`src/rtl/axi_alu_pkg.sv`:
```
// axi_alu_pkg: shared width, FSM encoding and LFSR taps for the ALU pipeline stream initiator.
// Rev 1.0
`default_nettype none

package axi_alu_pkg;

    localparam int DATA_W = 10;

    typedef enum logic [1:0] {
        ST_IDLE  = 2'd0,
        ST_RUN   = 2'd1,
        ST_DRAIN = 2'd2,
        ST_DONE  = 2'd3
    } state_t;

    // x^10 + x^7 + 1 Fibonacci form: feedback = bit9 ^ bit6
    localparam int LFSR_TAP_HI = 9;
    localparam int LFSR_TAP_LO = 6;

endpackage

`default_nettype wire

```
`src/rtl/stream_pattern_gen.sv`:
```
// stream_pattern_gen: holds the current burst word; loads a seed and steps by increment or LFSR.
// Rev 1.0
`default_nettype none

module stream_pattern_gen
    import axi_alu_pkg::*;
#(
    parameter int DATA_W = axi_alu_pkg::DATA_W
) (
    input  logic              clk,
    input  logic              reset,
    input  logic              i_load,
    input  logic [DATA_W-1:0] i_seed,
    input  logic              i_mode,
    input  logic              i_advance,
    output logic [DATA_W-1:0] o_word
);

    logic              r_mode;
    logic [DATA_W-1:0] r_word;
    logic [DATA_W-1:0] w_next;

    always_comb begin
        w_next = r_word + DATA_W'(1);
        if (r_mode) begin
            w_next = {r_word[DATA_W-2:0], r_word[LFSR_TAP_HI] ^ r_word[LFSR_TAP_LO]};
        end
    end

    always_ff @(posedge clk or negedge reset) begin
        if (!reset) begin
            r_mode <= 1'b0;
            r_word <= '0;
        end else if (i_load) begin
            r_mode <= i_mode;
            // an all-zero LFSR would lock up, so seed 0 starts at 1
            r_word <= (i_mode && (i_seed == '0)) ? DATA_W'(1) : i_seed;
        end else if (i_advance) begin
            r_word <= w_next;
        end
    end

    assign o_word = r_word;

endmodule

`default_nettype wire

```
`src/rtl/axi_stream_initiator.sv`:
```
// axi_stream_initiator: credit-limited burst source for the ALU pipeline write channel, sink for its read channel.
// Rev 1.0
`default_nettype none

module axi_stream_initiator
    import axi_alu_pkg::*;
#(
    parameter int DATA_W  = axi_alu_pkg::DATA_W,
    parameter int CNT_W   = 8,
    parameter int MAX_OUT = 8,
    parameter int TIMEOUT = 255
) (
    input  logic              clk,
    input  logic              reset,
    input  logic              start,
    input  logic [CNT_W-1:0]  len,
    input  logic [DATA_W-1:0] seed,
    input  logic              mode,
    output logic [DATA_W-1:0] wdata,
    output logic              wvalid,
    input  logic              wready,
    input  logic              rvalid,
    input  logic [DATA_W-1:0] rdata,
    output logic              rready,
    output logic              busy,
    output logic              done,
    output logic              timeout_err,
    output logic [CNT_W-1:0]  rx_count,
    output logic [DATA_W-1:0] last_rdata
);

    localparam int IDLE_W = (TIMEOUT < 2) ? 1 : $clog2(TIMEOUT + 1);

    state_t             r_state;
    logic [CNT_W-1:0]   r_len;
    logic [CNT_W-1:0]   r_sent;
    logic [CNT_W-1:0]   r_rx_count;
    logic [CNT_W-1:0]   r_out;
    logic [IDLE_W-1:0]  r_idle;
    logic               r_timeout_err;
    logic               r_wvalid;
    logic [DATA_W-1:0]  r_last_rdata;

    state_t             w_state_nxt;
    logic [CNT_W-1:0]   w_len_nxt;
    logic [CNT_W-1:0]   w_sent_nxt;
    logic [CNT_W-1:0]   w_rx_nxt;
    logic [CNT_W-1:0]   w_out_nxt;
    logic [CNT_W-1:0]   w_out_upd;
    logic [IDLE_W-1:0]  w_idle_nxt;
    logic               w_err_nxt;
    logic               w_wvalid_nxt;
    logic [DATA_W-1:0]  w_last_nxt;
    logic               w_load;
    logic               w_rready;
    logic               w_whs;
    logic               w_rhs;
    logic               w_tmo;

    assign w_rready = (r_state == ST_RUN) || (r_state == ST_DRAIN);
    assign w_whs    = r_wvalid && wready;
    assign w_rhs    = rvalid && w_rready;
    assign w_tmo    = !w_rhs && (r_out != '0) && (r_idle == IDLE_W'(TIMEOUT - 1));

    always_comb begin
        w_out_upd = r_out;
        if (w_whs && !w_rhs) begin
            w_out_upd = r_out + CNT_W'(1);
        end else if (!w_whs && w_rhs && (r_out != '0)) begin
            w_out_upd = r_out - CNT_W'(1);
        end
    end

    always_comb begin
        w_state_nxt  = r_state;
        w_len_nxt    = r_len;
        w_sent_nxt   = r_sent;
        w_rx_nxt     = r_rx_count;
        w_out_nxt    = r_out;
        w_idle_nxt   = r_idle;
        w_err_nxt    = r_timeout_err;
        w_wvalid_nxt = r_wvalid;
        w_last_nxt   = r_last_rdata;
        w_load       = 1'b0;

        case (r_state)
            ST_IDLE: begin
                if (start) begin
                    w_err_nxt = 1'b0;
                    if (len != '0) begin
                        w_state_nxt  = ST_RUN;
                        w_len_nxt    = len;
                        w_sent_nxt   = '0;
                        w_rx_nxt     = '0;
                        w_out_nxt    = '0;
                        w_idle_nxt   = '0;
                        w_load       = 1'b1;
                        w_wvalid_nxt = 1'b1;
                    end else begin
                        w_state_nxt = ST_DONE;
                    end
                end
            end
            ST_RUN, ST_DRAIN: begin
                w_sent_nxt = r_sent + CNT_W'(w_whs);
                w_out_nxt  = w_out_upd;
                if (w_rhs) begin
                    w_rx_nxt   = r_rx_count + CNT_W'(1);
                    w_last_nxt = rdata;
                    w_idle_nxt = '0;
                end else if (r_out != '0) begin
                    w_idle_nxt = r_idle + IDLE_W'(1);
                end

                if (w_tmo) begin
                    w_err_nxt    = 1'b1;
                    w_wvalid_nxt = 1'b0;
                    w_state_nxt  = ST_DONE;
                end else if (r_state == ST_RUN) begin
                    if (w_sent_nxt == r_len) begin
                        w_wvalid_nxt = 1'b0;
                        w_state_nxt  = ST_DRAIN;
                    end else begin
                        // a pending word is held regardless of credit; credit only gates raising
                        w_wvalid_nxt = (r_wvalid && !wready) || (w_out_upd < CNT_W'(MAX_OUT));
                    end
                end else begin
                    w_wvalid_nxt = 1'b0;
                    if (w_rx_nxt >= r_len) begin
                        w_state_nxt = ST_DONE;
                    end
                end
            end
            ST_DONE: begin
                w_state_nxt = ST_IDLE;
            end
            default: begin
                w_state_nxt = ST_IDLE;
            end
        endcase
    end

    always_ff @(posedge clk or negedge reset) begin
        if (!reset) begin
            r_state       <= ST_IDLE;
            r_len         <= '0;
            r_sent        <= '0;
            r_rx_count    <= '0;
            r_out         <= '0;
            r_idle        <= '0;
            r_timeout_err <= 1'b0;
            r_wvalid      <= 1'b0;
            r_last_rdata  <= '0;
        end else begin
            r_state       <= w_state_nxt;
            r_len         <= w_len_nxt;
            r_sent        <= w_sent_nxt;
            r_rx_count    <= w_rx_nxt;
            r_out         <= w_out_nxt;
            r_idle        <= w_idle_nxt;
            r_timeout_err <= w_err_nxt;
            r_wvalid      <= w_wvalid_nxt;
            r_last_rdata  <= w_last_nxt;
        end
    end

    stream_pattern_gen #(
        .DATA_W (DATA_W)
    ) u_pattern (
        .clk       (clk),
        .reset     (reset),
        .i_load    (w_load),
        .i_seed    (seed),
        .i_mode    (mode),
        .i_advance (w_whs),
        .o_word    (wdata)
    );

    assign wvalid      = r_wvalid;
    assign rready      = w_rready;
    assign busy        = w_rready;
    assign done        = (r_state == ST_DONE);
    assign timeout_err = r_timeout_err;
    assign rx_count    = r_rx_count;
    assign last_rdata  = r_last_rdata;

endmodule

`default_nettype wire

```
`config.mk`:
```
export PLATFORM = asap7
export DESIGN_NAME = axi_stream_initiator
export DESIGN_NICKNAME = d
export VERILOG_FILES = /design/src/rtl/axi_alu_pkg.sv /design/src/rtl/stream_pattern_gen.sv /design/src/rtl/axi_stream_initiator.sv
export SDC_FILE = /design/constraint.sdc
export NUM_CORES = 1
export LEC_CHECK = 0
export BUFFER_PORTS_ARGS = -buffer_cell BUFx2_ASAP7_75t_R
export CORE_UTILIZATION = 55
export CORNER = TC
export DETAILED_ROUTE_END_ITERATION = 10
export MAX_ROUTING_LAYER = M5
export PLACE_DENSITY = 0.78
export SYNTH_ARGS = -nofsm -noshare
export SYNTH_HDL_FRONTEND = slang
export SYNTH_SLANG_ARGS = --single-unit
```
`constraint.sdc`:
```
# times in ps, capacitances in fF
create_clock -name clk -period 900 [get_ports clk]
set_input_delay 45 -clock clk [delete_from_list [all_inputs] [get_ports clk]]
set_output_delay 45 -clock clk [all_outputs]
set_load 1 [all_outputs]
```
==> impl_metrics.json, run 1 <==
{
  "yosys_warnings": 1,
  "min_period_over_period": 0.5627,
  "syn_avg_cell_area_sq_um": 0.1358,
  "drive_above_1_share": 0.3013,
  "dp_worst_setup_slack_ps": 402.9,
  "start_util": 0.5599,
  "crit_type": "register to register",
  "mostFrequentLayoutCells": "71 x BUFx2, 65 x AO21x1, 65 x DFFASRHQNx1, 65 x TIEHIx1, 57 x INVx1",
  "portBuffers": 66,
  "synth_cell_types": 43,
  "max_stage_delay_ps": 85,
  "rsz0062_at_grt": "false",
  "worst_pin_slew_ps": 220.0,
  "path_delay_family": "simple AND/OR/NAND/NOR gates",
  "hp-start": "len[4]",
  "hpwl_um": 916,
  "drc": 0,
  "syn_inst": 462,
  "io-pin-count": 67,
  "critPathLaunch": "r_state[1]",
  "leakage_nw": 51.00,
  "fin_crit_ps": 506.4,
  "synthesis.area_sq_um": 62.72,
  "die_height_um": 12.68,
  "grt_pass1_wl_um": 2077,
  "die_x_um": 12.68,
  "routed_wl_um": 1283,
  "diodes": 0,
  "clk_latency_ps": 62,
  "place_inst": 652,
  "r2r_slack_ps": 394,
  "crit_buf_inv": 1,
  "power_density_mw_per_mm2": 7125,
  "cp-start-kind": "register",
  "critPathCaptureType": "register",
  "grt_max_degree": 66,
  "finalNonFillerCells": 672,
  "crit_required_ps": 945,
  "cts_tree": "built",
  "overflow": 0,
  "peakVddDrop_mv": 2.856,
  "layout.nets": 623,
  "path_clk_slew_ps": 20,
  "core_sq_um": 112.0,
  "fin_setup_tns_ps": 0,
  "cts.sinks": 65,
  "status": "complete, no violations",
  "hp-class": "input pin to register",
  "crit_path_max_fanout": 29,
  "syn2layout_area_growth_pct": 17.50,
  "timing.final.max_slew_violations": 0,
  "ant_nets": 0,
  "layout_setup_ws_ps": 393.6,
  "yosysSeqAreaShare": 0.3928,
  "cp_slowest_cell": "XNOR2x2",
  "drt_iter0_markers": 102,
  "vias": 4870,
  "reg2reg_from": "r_state[1]",
  "ys_seq_elements": 65,
  "clock.fmax_mhz": 1975,
  "place_congestion": 0.6044,
  "cp_cell_sequence": "XNOR2x2 -> INVx3 -> NAND2x2 -> AND2x2 -> AO33x2 -> XOR2x2 -> AND4x1 -> OA21x2 -> OA22x2",
  "die_area_sq_um": 160.8,
  "final-hold-violation-count": 0,
  "h-tree-depth": 3,
  "utilization": 0.6579,
  "cts_resized": 0,
  "cp.arrival_ps": 551,
  "layout_commonest_cell": "BUFx2",
  "setup_viol": 0,
  "grt_pass1_vias": 4537,
  "cts_root_buf": "BUFx4",
  "cts_made_buffers": 9,
  "maxCapViolations": 0,
  "wl_per_cell_um": 1.909,
  "postCtsSetupBuffers": 0,
  "finClkSkew_ps": 4.011,
  "core.rowCount": 39,
  "grtUsageTotal": 0.1277,
  "slew_headroom": 0.3125,
  "vias_per_cell": 7.247,
  "first_pass_iters": 4,
  "cts_buffer_depth": 2
}
-- worst register-to-register path: stages (launching register included) --
cell	delay (ps)
DFFASRHQNx1	80
XNOR2x2	86
INVx3	73
NAND2x2	53
AND2x2	41
AO33x2	42
XOR2x2	36
AND4x1	33
OA21x2	24
OA22x2	22
-- logic make-up (layout without fill, tap and decap cells) --
group | after synthesis | after routing | synth area share
buf+inv | 78 | 146 | 0.06439
flops | 65 | 65 | 0.3928
xor+xnor | 25 | 25 | 0.06462
compound gates | 160 | 160 | 0.2755
simple gates | 133 | 133 | 0.2020
other cells | 1 | 65 | 0.0006974
-- power breakdown --
| part | switching (mW) | total [mW] | internal, mW |
|---|---|---|---|
| Sequential | 0.0378 | 0.152 | 0.114 |
| Clock | 0.0298 | 0.0728 | 0.0430 |
| Combinational | 0.153 | 0.301 | 0.148 |
| Total | 0.221 | 0.525 | 0.304 |
-- worst paths after layout --
path / cells after the start / to
min in group asynchronous: 2 / last_rdata[4]
worst max-delay path: 9 / wvalid
worst min register to register: 1 / r_idle[0]
worst min-delay path: 2 / r_len[4]
max in group asynchronous: 2 / u_pattern.o_word[6]
worst max register to register: 9 / wvalid
-- state kept, by name (all words and copies together) (netlist names) --
signal            cells
u_pattern.r_mode      1
wvalid                1
r_out                 8
r_sent                8
rx_count              8
timeout_err           1
r_len                 8
r_state               2
r_idle                8
u_pattern.o_word     10
last_rdata           10
-- area by class of cell --
cell class / instances / area, sq um
inverter: 59 / 2.654
timing repair buffer: 71 / 5.190
fill: 623 / 38.32
tap: 78 / 2.274
sequential: 65 / 24.64
multi-input combinational: 318 / 34.00
clock buffer: 16 / 2.100
tie: 65 / 2.843
-- stage by stage --
stage / power [mW] / hold WS [ps] / area (sq um)
floorplan: 0.4067 / 23.84 / 65.52
global placement: 0.4487 / 62.58 / 71.31
CTS: 0.5248 / 0.8185 / 73.41
finish: 0.5252 / 3.607 / 73.70
detailed placement: 0.4524 / 63.43 / 71.31
global route: 0.5457 / 0.1783 / 73.70
-- repair_timing --
item | in CTS | in global routing
endpoints found under the hold margin | 0 | 4
hold buffers | 0 | 4
setup endpoints to repair | 0 | 0
-- routing by layer --
layer	GRT usage	routed length, um	share of wire	up-vias
M1	-	-	-	1829
M2	0.2192	478	0.37	2704
M3	0.2039	662	0.52	284
M4	0.01914	97	0.076	53
M5	0.03625	44	0.034	0
M6	-	0	0	0
M7	-	0	0	-
-- synth_stat cells (all sizes together) --
cell type / instances / area share
OAI22: 7 / 0.016
OAI21: 16 / 0.030
NOR2: 18 / 0.025
AO21: 66 / 0.092
AOI211: 5 / 0.014
OA21: 27 / 0.044
OR3: 25 / 0.035
OA31: 1 / 0.0035
AND5: 1 / 0.0019
NOR3: 1 / 0.0026
XNOR2: 16 / 0.042
INV: 59 / 0.042
XOR2: 9 / 0.023
OR2: 5 / 0.0088
AOI21: 7 / 0.013
TIEHI: 1 / 0.00070
BUF: 19 / 0.022
AND3: 25 / 0.037
AO221: 6 / 0.014
AND2: 17 / 0.025
OA211: 11 / 0.020
DFFASRHQN: 65 / 0.39
NAND2: 12 / 0.018
AOI22: 1 / 0.0023
AO33: 1 / 0.0023
OR4: 16 / 0.026
AND4: 7 / 0.011
NAND3: 1 / 0.0026
AO22: 4 / 0.0084
OA22: 1 / 0.0023
AO32: 7 / 0.013
OR5: 5 / 0.0093
No activity file was read; power rests on OpenSTA's default activity.
==> run 2: changes to the inputs <==
- ABC_AREA: default -> 1
- clock period: 900 -> 530 ps (I/O delays scaled with it)
==> run 2 against run 1 <==
Worst hold slack better by 1.7 ps. Clock power is 52% higher. Critical path depth is 2 higher. Design area is 15% higher. Register-to-register slack worse by 290 ps. Die area is 11% higher. Count of clock-buffer cells in the layout is 3 lower. Total power is 92% higher. Critical endpoint unchanged. Largest cell class unchanged. Highest routed layer unchanged.
==> impl_metrics.json, run 2 <==
{
  "status": "complete, no violations",
  "yosysSeqAreaShare": 0.3489,
  "first_pass_iters": 4,
  "max_stage_delay_ps": 89,
  "drt-m2-wl_um": 490,
  "crit_path_max_fanout": 28,
  "cp_slowest_cell": "DFFASRHQNx1",
  "layout_commonest_cell": "BUFx2",
  "power_mw": 1.007,
  "path_delay_family": "simple AND/OR/NAND/NOR gates",
  "cts_tree": "built",
  "die_height_um": 13.33,
  "syn_inst": 552,
  "r2r_slack_ps": 103,
  "crit_required_ps": 574,
  "leakage_nw": 56.02,
  "critPathCaptureType": "register",
  "cts.sinks": 65,
  "grtUsageTotal": 0.1305,
  "ys.flop_type": "DFFASRHQNx1",
  "setup_viol": 0,
  "yosysTopAreaCell": "DFFASRHQNx1",
  "slew_headroom": 0.5834,
  "h-tree-depth": 3,
  "overflow": 0,
  "syn_avg_cell_area_sq_um": 0.1279,
  "ys_seq_elements": 65,
  "ant_nets": 0,
  "postCtsSetupBuffers": 0,
  "cp_cell_sequence": "XOR2x2 -> NAND2x2 -> NOR2x2 -> NAND2x2 -> INVx2 -> AO21x1 -> OAI21x1 -> OAI21x1 -> OAI21x1 -> NAND2x1 -> AOI21x1",
  "synthesis.area_sq_um": 70.63,
  "place_inst": 745,
  "routed_wl_um": 1404,
  "path_clk_slew_ps": 21,
  "cts_buffer_depth": 2,
  "netlist_top_cells_count": "85 x INVx1, 78 x NOR2x1, 65 x DFFASRHQNx1, 42 x NAND2x1",
  "grt_max_degree": 41,
  "cts_root_buf": "BUFx4",
  "drive_above_1_share": 0.2675,
  "cts_made_buffers": 9,
  "wl_m4_um": 110,
  "start_util": 0.5653,
  "die_x_um": 13.33,
  "crit_path_frequent_cell": "OAI21x1",
  "synth_cell_types": 35,
  "final-hold-violation-count": 0,
  "core.rowCount": 41,
  "worst_pin_slew_ps": 133.3,
  "crit_type": "register to register",
  "synth.most_common_cell": "INVx1",
  "vias_per_cell": 6.619,
  "maxCapViolations": 0,
  "clk_latency_ps": 64,
  "fill_cells": 657,
  "fin_crit_ps": 426.7,
  "io-pin-count": 67,
  "wl_m3_um": 745,
  "finClkSkew_ps": 3.874,
  "grt_pass1_wl_um": 2321,
  "dpl_cell_area_sq_um": 79.27,
  "place_congestion": 0.6185,
  "layout.nets": 758,
  "diodes": 0,
  "hp-class": "input pin to register",
  "die_area_sq_um": 177.7,
  "fin_setup_tns_ps": 0,
  "clock.fmax_mhz": 2344,
  "syn2layout_area_growth_pct": 19.98,
  "cp.arrival_ps": 471,
  "finalNonFillerCells": 811,
  "fin_area_sq_um": 84.74,
  "vias": 5368,
  "portBuffers": 66,
  "core_sq_um": 124.9,
  "drt_iter0_markers": 75,
  "synth_top_area_frac": 0.3489,
  "power_density_mw_per_mm2": 11890,
  "cp-start-kind": "register",
  "drc": 0,
  "min_period_over_period": 0.8050,
  "mostFrequentLayoutCells": "117 x BUFx2, 85 x INVx1, 78 x NOR2x1",
  "multiInputGateArea_sq_um": 40.27,
  "grt_pass1_vias": 5094,
  "ys_top_cells_by_area": "DFFASRHQNx1 35%, NOR2x1 9.7%, OAI21x1 6.6%, INVx1 5.3%, NAND2x1 5.2%",
  "crit_buf_inv": 1,
  "peakVddDrop_mv": 7.163,
  "seqCellArea_sq_um": 24.64,
  "ys_async_sr_fraction": 1.000,
  "hpwl_um": 1065,
  "yosys_warnings": 1,
  "wl_per_cell_um": 1.731,
  "rsz0062_at_grt": "false",
  "timing.final.max_slew_violations": 0
}
-- run 2: repair_timing --
action | in CTS | in global routing
resized for setup | 0 | 0
endpoints found under the hold margin | 47 | 6
hold buffers | 44 | 6
-- run 2: worst paths after layout --
path	cells past startpoint	to	from
min in group asynchronous	3	rx_count[3]	reset
hold reg to reg	1	rx_count[7]	rx_count[7]
max in group asynchronous	3	last_rdata[6]	reset
setup reg to reg	11	wvalid	r_state[1]
hold / removal	5	r_state[0]	start
setup / recovery	11	wvalid	r_state[1]
-- run 2: routing by layer --
metal,GRT usage,vias to the layer above,part of all wire
M2,0.2164,2928,0.35
M7,-,-,0
M4,0.02282,69,0.078
M5,0.03827,0,0.041
M6,-,0,0
M3,0.2108,269,0.53
M1,-,2102,-
-- run 2: kinds of logic (layout without fill, tap and decap cells) --
kind of cell | after synthesis | after routing | share of synthesized area
AOI/OAI and AO/OA | 159 | 159 | 0.2535
xor gates and xnor gates | 18 | 18 | 0.04088
buffers and inverters | 112 | 225 | 0.08031
DFF | 65 | 65 | 0.3489
other | 1 | 65 | 0.0006193
and+or+nand+nor | 197 | 197 | 0.2758
-- run 2: per-stage QoR --
step                setup WS (ps)  utilization  hold WS, ps
floorplan                   190.2            -        5.337
global placement            114.2       0.6345        48.78
detailed placement          108.1       0.6345        48.56
CTS                         108.4       0.6748       0.4113
global route                90.48       0.6783        3.898
finish                      103.3       0.6783        5.312
-- run 2: final cells by class --
class,count,area share
multi-input cells,374,0.4752
flip-flops and latches,65,0.2908
repair buffers,120,0.1039
inverters,89,0.04680
tie cells,65,0.03355
well taps,82,0.02822
clock buffers,13,0.01858
clock inverters,3,0.002925
-- run 2: tightest hold or removal path: cells and delay by family --
kind | cells | cell delay [ps]
buffers and inverters | 1 | 18
and+or+nand+nor | 1 | 12
AOI/OAI and AO/OA | 3 | 27
-- run 2: where the power goes --
part / switching [mW] / internal [mW]
Sequential: 0.0828 / 0.203
Clock: 0.0547 / 0.0567
Combinational: 0.355 / 0.254
==> run 3: changes to the inputs <==
- CORE_UTILIZATION: 55 -> 54
- PLACE_DENSITY: 0.78 -> 0.79
- clock period: 530 -> 350 ps (I/O delays scaled with it)
==> run 3 against run 2 <==
Critical path depth decreased by 1. Non-clock buffer count up 34. Global-route usage is 0.53 points higher. Flip-flop and latch count did not move. Total power rose by 59%. Register-to-register slack worse by 97 ps. Sequential power grew 41%. Clock skew hardly changed. Clock power grew 50%. Worst hold slack worse by 4.0 ps. Sequential share of layout area down 1.0 points. Maximum frequency up 24%. Critical endpoint is now r_state[1].
==> impl_metrics.json, run 3 (synthesized netlist as in run 2, its figures left out) <==
{
  "status": "complete, no violations",
  "cp_cell_sequence": "XOR2x2 -> BUFx6f -> NAND3x1 -> OAI21x1 -> AND3x1 -> NOR2x1 -> NAND3x1 -> NOR2x1 -> NOR2x1 -> AO21x2",
  "path_clk_slew_ps": 20,
  "peakVddDrop_mv": 5.666,
  "cts.sinks": 65,
  "cts_resized": 0,
  "first_pass_iters": 3,
  "dpl_cell_area_sq_um": 81.63,
  "layout.nets": 792,
  "start_util": 0.5466,
  "die_x_um": 13.44,
  "timing.final.max_slew_violations": 0,
  "p_comb_frac": 0.645,
  "min_period_over_period": 0.9812,
  "grtUsageTotal": 0.1358,
  "leakage_nw": 60.51,
  "slew_headroom": 0.5036,
  "vias_per_cell": 6.617,
  "path_delay_family": "simple AND/OR/NAND/NOR gates",
  "fin_crit_ps": 343.4,
  "drive_above_1_share": 0.3001,
  "hpwl_um": 1104,
  "cts_made_buffers": 9,
  "netSwitchingPower_mw": 0.7610,
  "routed_wl_um": 1478,
  "cts_root_buf": "BUFx4",
  "finalNonFillerCells": 847,
  "utilization": 0.6799,
  "overflow": 0,
  "r2r_slack_ps": 7,
  "crit_type": "register to register",
  "max_stage_delay_ps": 73,
  "grt_max_degree": 34,
  "cts_tree": "built",
  "cp.arrival_ps": 389,
  "clock.fmax_mhz": 2912,
  "clk_latency_ps": 63,
  "crit_required_ps": 395,
  "drc": 0,
  "die_height_um": 13.44,
  "finClkSkew_ps": 3.909,
  "internal_power_mw": 0.8403,
  "core.rowCount": 42,
  "place_congestion": 0.6375,
  "rsz0062_at_grt": "false",
  "fin_setup_tns_ps": 0,
  "p_clk_frac": 0.103,
  "cts_buffer_depth": 2,
  "critPathCaptureType": "register",
  "power_density_mw_per_mm2": 18230,
  "core_sq_um": 129.2,
  "crit_path_frequent_cell": "NOR2x1",
  "layout_commonest_cell": "BUFx2",
  "crit_buf_inv": 1,
  "crit_path_max_fanout": 27,
  "die_area_sq_um": 180.5,
  "cp-start-kind": "register",
  "portBuffers": 66,
  "drt_iter0_markers": 124,
  "grt_pass1_vias": 5335,
  "mostFrequentLayoutCells": "124 x BUFx2, 85 x INVx1, 78 x NOR2x1",
  "setup_viol": 0,
  "grt_pass1_wl_um": 2431,
  "cp_slowest_cell": "DFFASRHQNx1",
  "syn2layout_area_growth_pct": 24.38,
  "wl_per_cell_um": 1.745,
  "final-hold-violation-count": 0,
  "io-pin-count": 67,
  "h-tree-depth": 3,
  "maxCapViolations": 0,
  "seqPwrFrac": 0.252,
  "fill_cells": 672,
  "fin_area_sq_um": 87.84,
  "p_sw_frac": 0.4752,
  "worst_pin_slew_ps": 158.9,
  "vias": 5605,
  "ant_nets": 0,
  "diodes": 0,
  "place_inst": 772,
  "hp-class": "input pin to asynchronous set/reset pin"
}
-- run 3: worst paths after layout --
path,from,to,cells after the start
max in group asynchronous,reset,r_sent[7],4
hold / removal,reset,r_idle[7],4
setup reg to reg,r_state[0],r_state[1],10
setup / recovery,r_state[0],r_state[1],10
hold reg to reg,r_idle[4],r_idle[4],1
min in group clk,len[4],r_len[4],4
-- run 3: final cells by class --
| cell class | instances | area (sq um) | share of cell area |
|---|---|---|---|
| Multi-Input combinational cell | 374 | 40.27 | 0.4584 |
| Inverter | 89 | 3.966 | 0.04515 |
| Sequential cell | 65 | 24.64 | 0.2805 |
| Tap cell | 84 | 2.449 | 0.02788 |
| Clock inverter | 1 | 0.07290 | 0.0008299 |
| Clock buffer | 15 | 1.720 | 0.01959 |
| Timing Repair Buffer | 154 | 11.88 | 0.1353 |
| Tie cell | 65 | 2.843 | 0.03237 |
-- run 3: worst reg2reg max path, delay by kind of cell (launching register included) --
| family | cells | stage delay, ps |
|---|---|---|
| simple gates | 6 | 132 |
| flops | 1 | 73 |
| xor+xnor | 1 | 49 |
| compound gates | 2 | 39 |
| buf+inv | 1 | 33 |
-- run 3: stage by stage --
step,power (mW),worst slack [ps],hold WS [ps]
after floorplan,1.219,10.19,-3.663
after global placement,1.396,11.79,42.20
after detailed placement,1.410,1.695,42.21
after CTS,1.588,1.274,2.318
after global routing,1.664,0.2324,1.492
final,1.601,6.576,1.318
-- run 3: repair_timing --
item                                   4_1_cts  5_1_grt
endpoints found under the hold margin       64        0
setup buffers                                0        4
setup endpoints to repair                    0        3
hold buffers                                55        0
-- run 3: power groups by stage --
stage               clock network (mW)  logic (mW)  registers (mW)
floorplan                            0       0.835           0.384
global placement                     0       0.989           0.407
detailed placement                   0        1.00           0.409
CTS                              0.169        1.01           0.404
global route                     0.176        1.08           0.409
finish                           0.166        1.03           0.403
-- run 3: layer usage --
layer	track usage	up-vias	wire length (um)
M5	0.03828	0	63
M3	0.2224	343	772
M7	-	-	0
M4	0.02152	73	129
M1	-	2170	-
M2	0.2245	3019	513
M6	-	0	0
